==> src/rtl/fetch_stage.sv <==
// LEGv8 instruction-fetch stage: owns the PC, keeps one request outstanding to a
// variable-latency imem, and feeds IF/ID with a one-entry skid buffer for decode stalls.
// Optional fetch counter port and logic are enabled by defining FETCH_PERFCNT_EN.
module fetch_stage #(
  parameter int           N        = 64,
  parameter logic [N-1:0] PC_RESET = '0
) (
  input  logic         clk,
  input  logic         reset,
  input  logic         PCSrc,
  input  logic [N-1:0] PCBranch,
  input  logic         stall,
  output logic         imem_req,
  output logic [N-1:0] imem_addr,
  input  logic         imem_ready,
  input  logic [31:0]  imem_rdata,
  output logic [31:0]  instr_D,
  output logic [N-1:0] pc_D,
  output logic         valid_D,
  output logic [10:0]  Op_D
`ifdef FETCH_PERFCNT_EN
  ,
  output logic [31:0]  fetch_count
`endif
);

  typedef enum logic [1:0] {RUN, HOLD, DROP} state_t;

  state_t         state_reg, state_next;
  logic [N-1:0]   pc_reg, pc_next;
  logic [31:0]    instr_reg, instr_next;
  logic [N-1:0]   pcd_reg, pcd_next;
  logic           valid_reg, valid_next;
  logic [31:0]    skid_instr_reg, skid_instr_next;
  logic [N-1:0]   skid_pc_reg, skid_pc_next;
  logic [N-1:0]   stale_reg, stale_next;
  logic           load_valid;

  logic [N-1:0]   target;
  logic [N-1:0]   pc_inc;

  // Masking keeps every PCBranch bit in the expression while forcing word alignment.
  assign target = PCBranch & ~N'(3);
  assign pc_inc = pc_reg + N'(4);

  always_comb begin
    state_next      = state_reg;
    pc_next         = pc_reg;
    instr_next      = instr_reg;
    pcd_next        = pcd_reg;
    valid_next      = valid_reg;
    skid_instr_next = skid_instr_reg;
    skid_pc_next    = skid_pc_reg;
    stale_next      = stale_reg;
    load_valid      = 1'b0;
    imem_req        = 1'b0;
    imem_addr       = pc_reg;

    case (state_reg)
      RUN: begin
        imem_req = 1'b1;
        if (PCSrc) begin
          valid_next = 1'b0;
          pc_next    = target;
          // An unanswered request must still be drained at its original address.
          if (!imem_ready) begin
            stale_next = pc_reg;
            state_next = DROP;
          end
        end else if (imem_ready) begin
          pc_next = pc_inc;
          if (!stall || !valid_reg) begin
            instr_next = imem_rdata;
            pcd_next   = pc_reg;
            valid_next = 1'b1;
            load_valid = 1'b1;
          end else begin
            skid_instr_next = imem_rdata;
            skid_pc_next    = pc_reg;
            state_next      = HOLD;
          end
        end else if (!stall) begin
          valid_next = 1'b0;
        end
      end

      HOLD: begin
        if (PCSrc) begin
          valid_next = 1'b0;
          pc_next    = target;
          state_next = RUN;
        end else if (!stall) begin
          instr_next = skid_instr_reg;
          pcd_next   = skid_pc_reg;
          valid_next = 1'b1;
          load_valid = 1'b1;
          state_next = RUN;
        end
      end

      DROP: begin
        imem_req  = 1'b1;
        imem_addr = stale_reg;
        if (PCSrc) begin
          valid_next = 1'b0;
          pc_next    = target;
        end
        if (imem_ready) begin
          state_next = RUN;
        end
      end

      default: begin
        state_next = RUN;
      end
    endcase

    if (reset) begin
      imem_req = 1'b0;
    end
  end

  always_ff @(posedge clk or posedge reset) begin
    if (reset) begin
      state_reg      <= RUN;
      pc_reg         <= PC_RESET;
      instr_reg      <= '0;
      pcd_reg        <= '0;
      valid_reg      <= 1'b0;
      skid_instr_reg <= '0;
      skid_pc_reg    <= '0;
      stale_reg      <= '0;
    end else begin
      state_reg      <= state_next;
      pc_reg         <= pc_next;
      instr_reg      <= instr_next;
      pcd_reg        <= pcd_next;
      valid_reg      <= valid_next;
      skid_instr_reg <= skid_instr_next;
      skid_pc_reg    <= skid_pc_next;
      stale_reg      <= stale_next;
    end
  end

  assign instr_D = instr_reg;
  assign pc_D    = pcd_reg;
  assign valid_D = valid_reg;
  assign Op_D    = instr_reg[31:21];

`ifdef FETCH_PERFCNT_EN
  logic [31:0] count_reg;

  always_ff @(posedge clk or posedge reset) begin
    if (reset) begin
      count_reg <= '0;
    end else if (load_valid) begin
      count_reg <= count_reg + 32'd1;
    end
  end

  assign fetch_count = count_reg;
`endif

endmodule
==> config.mk <==
export PLATFORM = asap7
export DESIGN_NAME = fetch_stage
export DESIGN_NICKNAME = d
export VERILOG_FILES = /design/src/rtl/fetch_stage.sv
export SDC_FILE = /design/constraint.sdc
export NUM_CORES = 1
export LEC_CHECK = 0
export BUFFER_PORTS_ARGS = -buffer_cell BUFx3_ASAP7_75t_R
export CAP_MARGIN = 30
export CORE_MARGIN = 1
export CORE_UTILIZATION = 55
export CORNER = BC
export DETAILED_ROUTE_END_ITERATION = 10
export PLACE_DENSITY_LB_ADDON = 0.25
export SYNTH_ARGS = -nofsm -noshare
export SYNTH_HDL_FRONTEND = slang
export SYNTH_SLANG_ARGS = --single-unit
==> constraint.sdc <==
# times in ps, capacitances in fF
create_clock -name clk -period 1530 [get_ports clk]
set_input_delay 153 -clock clk [delete_from_list [all_inputs] [get_ports clk]]
set_output_delay 153 -clock clk [all_outputs]
set_load 2 [all_outputs]
# Yosys cells after proc, flatten, opt, wreduce, memory -nomap -nowiden
# Cells that the tools add are included.
# totals
input_bits	101
wordCells	78
ff_bits	323
# classes
n_mux	35
add_sub_neg	1
n_bitwise	3
n_eq_ne	16
n_reduce_logical	15
# ops
op	n
64-bit 2-to-1 mux	9
64-bit one-hot mux with 2 select lines	2
32-bit 2-to-1 mux	5
64-bit by 3-bit adder with 64-bit output (second input constant)	1
32-bit one-hot mux with 2 select lines	1
2-bit 2-to-1 mux	7
2-bit inequality test (second input constant)	7
3-bit inequality test (second input constant)	4
5-bit AND reduction	2
1-bit 2-to-1 mux	9
4-bit inequality test (second input constant)	2
2-bit one-hot mux with 3 select lines	1
3-bit AND reduction	2
6-bit AND reduction	1
4-bit AND reduction	1
2-bit nonzero test	2
2-bit OR reduction	2
1-bit inverter	3
1-bit one-hot mux with 3 select lines	1
3-bit nonzero test	1
2-bit by 1-bit equality test with 1-bit output (second input constant)	1
2-bit equality test (second input constant)	1
1-bit logical NOT	2
2-bit logical NOT	1
other kinds (2)	2

# Depth between registers and ports, before layout
# depth
word_depth	6
mapped_depth	9

# Worst setup path before layout
# OpenSTA, ideal clock, no wires.
# synth_timing
path_type	input to output
from	input port reset
to	output port imem_req
arrival_ps	902.4
path_slack_ps	474.6
n_path_buf	0
path_stages	2
cell_sequence	INVx1 > AND2x2
# synth_via
elab_chain_cells	1
# synth_lines
item	line_no	text
start: declaration	9	input logic reset,
1-bit 2-to-1 mux	118	if (reset) begin
end: declaration	13	output logic imem_req,
# Every way passes these cells.

# Worst setup path after layout
# layout_timing
from	register state_reg[0]
to	output port imem_addr[13]
# layout_via
elab_chain_cells	2
# layout_lines
item	line_no	text
start: declaration	29	state_t state_reg, state_next;
start signal: assignment	134	state_reg <= state_next;
2-bit equality test	59	case (state_reg)
64-bit 2-to-1 mux	59	
end: declaration	14	output logic [N-1:0] imem_addr,
# Every way passes these cells.

==> impl_results.md <==
* Worst EP required at 1377 ps
* Count of final setup violators at 0
* Via count at around 18000
* CP Cell Sequence: BUFx3, BUFx16f, NAND2x2, BUFx3, AOI21x1, BUFx3
* Slowest stage cell, crit path: NAND2x2
* Clock sinks at 315
* WL per Instance at 2.46 microns
* Post-place instance area at 280 sq um
* Largest net degree at the start of global routing at approximately 120
* Crit path max fanout at 43
* Pwr Density at between 3000 and 4000 nW/um^2
* Hold Buf Count CTS at 0
* Crit path time final at 520 ps
* Cts repair resizes at 0
* Port buffer count at 267
* Design area at 289 sq um
* Max VDD drop at 1.93 mV
* Initial DRT Pass Iterations at 4
* Post-synth top area cell: DFFASRHQNx1
* Cells after synthesis at between 1500 and 2000
* RD Place Congestion at 0.550
* Die area at around 540 sq um
* Max Slew Vio Count at 0
* #FFs+latches synth at roughly 320
* Area growth syn-to-layout at 15.4%
* Root Buffer: BUFx8
* Delay of the slowest cell on the worst path at ~69 ps
* Area of the mapped netlist at roughly 250 sq um
* Vias/cell at 7.74
* Kind of critical path: reg2out
* Setup Skew at approximately 8.2 ps
* Share of the synthesized area in the top cell type at 0.477
* Slew margin rel. at 0.166
* Fin util at 0.645
* Internal power at 0.000674 W
* DRT iter0 DRCs at approximately 540
* Max Root-Sink Buffers at 3
* Vias in the first global route at 16500
* Synthesized area per cell at 0.142 sq um
* M3 routed WL at 2880 microns
* Total power at 0.00101 W
* CTS H-Tree Depth at 1
* Synth warn at 1
* Combinational share of power at 0.313
* Register area share after synthesis at 0.477
* # Post-CTS Setup Buffers at 0
* DRT M2 WL at 2020 microns
* Setup_tns at 0 ps
* Sequential power share at 0.458
* Unrepaired setup endpoints after global routing: false
* Final WL at 5770 microns
* Critical path capture point type: primary output
* Final Cycle Share at 0.340
* Inserted Clock Buffers at 18
* Slew @ Worst Pin at 267 ps
* M4 wire length at approximately 700 microns
* # rows at 78
* Fin. Hold Viols at 0
* Hold crit path type: reg2reg
* Max Cap Viol at 0
* Ant diodes at 0
* Clock power frac at 0.229
* Startpoint types: flip-flop
* Switching Share at 0.329
* Global-route wire length before repair at 8950 microns
* DRT antenna net count at 0
* HPWL after detailed placement at 3850 microns
* DRC Markers at 0
* DIE HEIGHT at 23.3 microns
* Switching power total at 0.000331 W
* Starting density of the core at 0.559
* Die X at 23.3 microns
* # fillers at 2303
* I/O pins at between 200 and 300
* CTS tree: done
* F_max at between 1500 and 2000 MHz
* CP arrival at 367 ps
* Netlist cell types at 35
* Top area cells in the synthesized netlist: DFFASRHQNx1 (48%), AOI21x1 (7.1%), NAND2x1 (7.1%)
* Core footprint at 448 sq um
* Gr ovfl total at 0
* Share of layout cells above drive strength 1 at 0.305
* NumNets Final at 2284
* Worst-Skew Late Latency at 70 ps
* Leakage at 147 nW
* Cell mode on critical path: BUFx3
* Global Route Usage Sum at 0.127
* Status: finished, final reports clean
* Clock Pin Slew Worst Setup and Hold Paths at 20 ps
[cells in the mapped netlist, drive strengths merged]
cell and count:
DFFASRHQN 315, NAND2 203, BUF 202, INV 179, AOI21 153, OA21 141
AO21 113, OA211 103, AND3 73, AND2 62, OR3 50, AOI22 30
OR4 30, OAI21 29, OR2 19, OAI22 13, OR5 8, NOR2 7
OA22 7, AO32 3, AOI211 3, AND4 2, AO221 2, AO22 2
NAND3 2, AO211 1, AO222 1, AOI221 1, OA222 1, TIEHI 1
TIELO 1
[metal layers]
metal / GRT usage / up-vias / share of wire
M6: 0 / 0 / 0
M1: - / 6423 / -
M3: 0.260 / 1358 / 0.50
M4: 0.0287 / 178 / 0.12
M5: 0.0238 / 0 / 0.030
M7: 0 / - / 0
M2: 0.309 / 10200 / 0.35
[power groups by stage]
stage | logic (W) | clock network, W | registers (W)
after floorplan | 0.000256 | 0 | 0.000446
after global placement | 0.000308 | 0 | 0.000465
after detailed placement | 0.000312 | 0 | 0.000467
after CTS | 0.000314 | 0.000231 | 0.000461
after global routing | 0.000330 | 0.000239 | 0.000464
final | 0.000315 | 0.000230 | 0.000460
[final cells by class]
cell class | instances | area [sq um] | share of cell area
Tap cell | 156 | 4.55 | 0.0157
Sequential cell | 315 | 119 | 0.413
Multi-Input combinational cell | 1059 | 108 | 0.374
Timing Repair Buffer | 291 | 27.9 | 0.0966
Tie cell | 319 | 14.0 | 0.0483
Clock buffer | 24 | 6.18 | 0.0214
Clock inverter | 7 | 0.904 | 0.00313
Inverter | 179 | 7.87 | 0.0273
[metrics by stage]
stage / std cells / hold WS, ps / setup slack [ps]
after global routing: 2350 / 39.8 / 1001
after detailed placement: 2312 / 39.1 / 1025
after global placement: 2309 / 38.6 / 1012
after floorplan: 2074 / 37.7 / 475
after CTS: 2343 / 39.3 / 1018
final: 2350 / 38.9 / 1010
[logic make-up (layout without fill, tap and decap cells)]
logic type,count (synthesis),count (layout),share of synthesized area
compound gates,603,603,0.268
buf+inv,381,501,0.0919
flops,315,315,0.477
other cells,2,319,0.000350
simple gates,456,456,0.163
[cells in the final DEF, fill, tap and decap left out, types with 2 or more instances in the layout]
| cell | count |
|---|---|
| DFFASRHQNx1 | 315 |
| TIEHIx1 | 315 |
| BUFx3 | 277 |
| NAND2x1 | 201 |
| INVx1 | 177 |
| AOI21x1 | 153 |
| OA21x2 | 141 |
| AO21x1 | 113 |
| OA211x2 | 103 |
| AND3x1 | 72 |
| AND2x2 | 62 |
| OR3x1 | 48 |
| AOI22x1 | 30 |
| OAI21x1 | 29 |
| OR4x1 | 28 |
| BUFx16f | 24 |
| OR2x2 | 19 |
| OAI22x1 | 13 |
| OR5x1 | 8 |
| NOR2x1 | 7 |
| OA22x2 | 7 |
| INVx3 | 5 |
| TIELOx1 | 4 |
| BUFx2 | 4 |
| BUFx6f | 4 |
| AO32x1 | 3 |
| AOI211x1 | 3 |
| BUFx8 | 3 |
| NAND2x2 | 2 |
| OR3x2 | 2 |
| OR4x2 | 2 |
| NAND3x1 | 2 |
| INVx4 | 2 |
| BUFx12f | 2 |
[critical path, delay by kind of cell (launching register included)]
| kind | cells | cell delay [ps] |
|---|---|---|
| DFF | 1 | 39 |
| buffers and inverters | 4 | 141 |
| and+or+nand+nor | 1 | 69 |
| AOI/OAI and AO/OA | 1 | 15 |
[final timing paths]
check,to,cells after the start,from,slack (ps)
hold / removal,stale_reg[18]$_DFFE_PP0P_,1,stale_reg[18]$_DFFE_PP0P_,39
hold reg to reg,stale_reg[18]$_DFFE_PP0P_,1,stale_reg[18]$_DFFE_PP0P_,39
max in group asynchronous,pc_D[23]$_DFFE_PP0P_,5,reset,1290
min in group asynchronous,pc_D[15]$_DFFE_PP0P_,2,reset,87
setup reg to reg,pc_D[18]$_DFFE_PP0P_,9,state_reg[0]$_DFFE_PP0P_,1034
setup / recovery,imem_addr[13],6,state_reg[0]$_DFFE_PP0P_,1010
(Power assumes the default switching activity.)
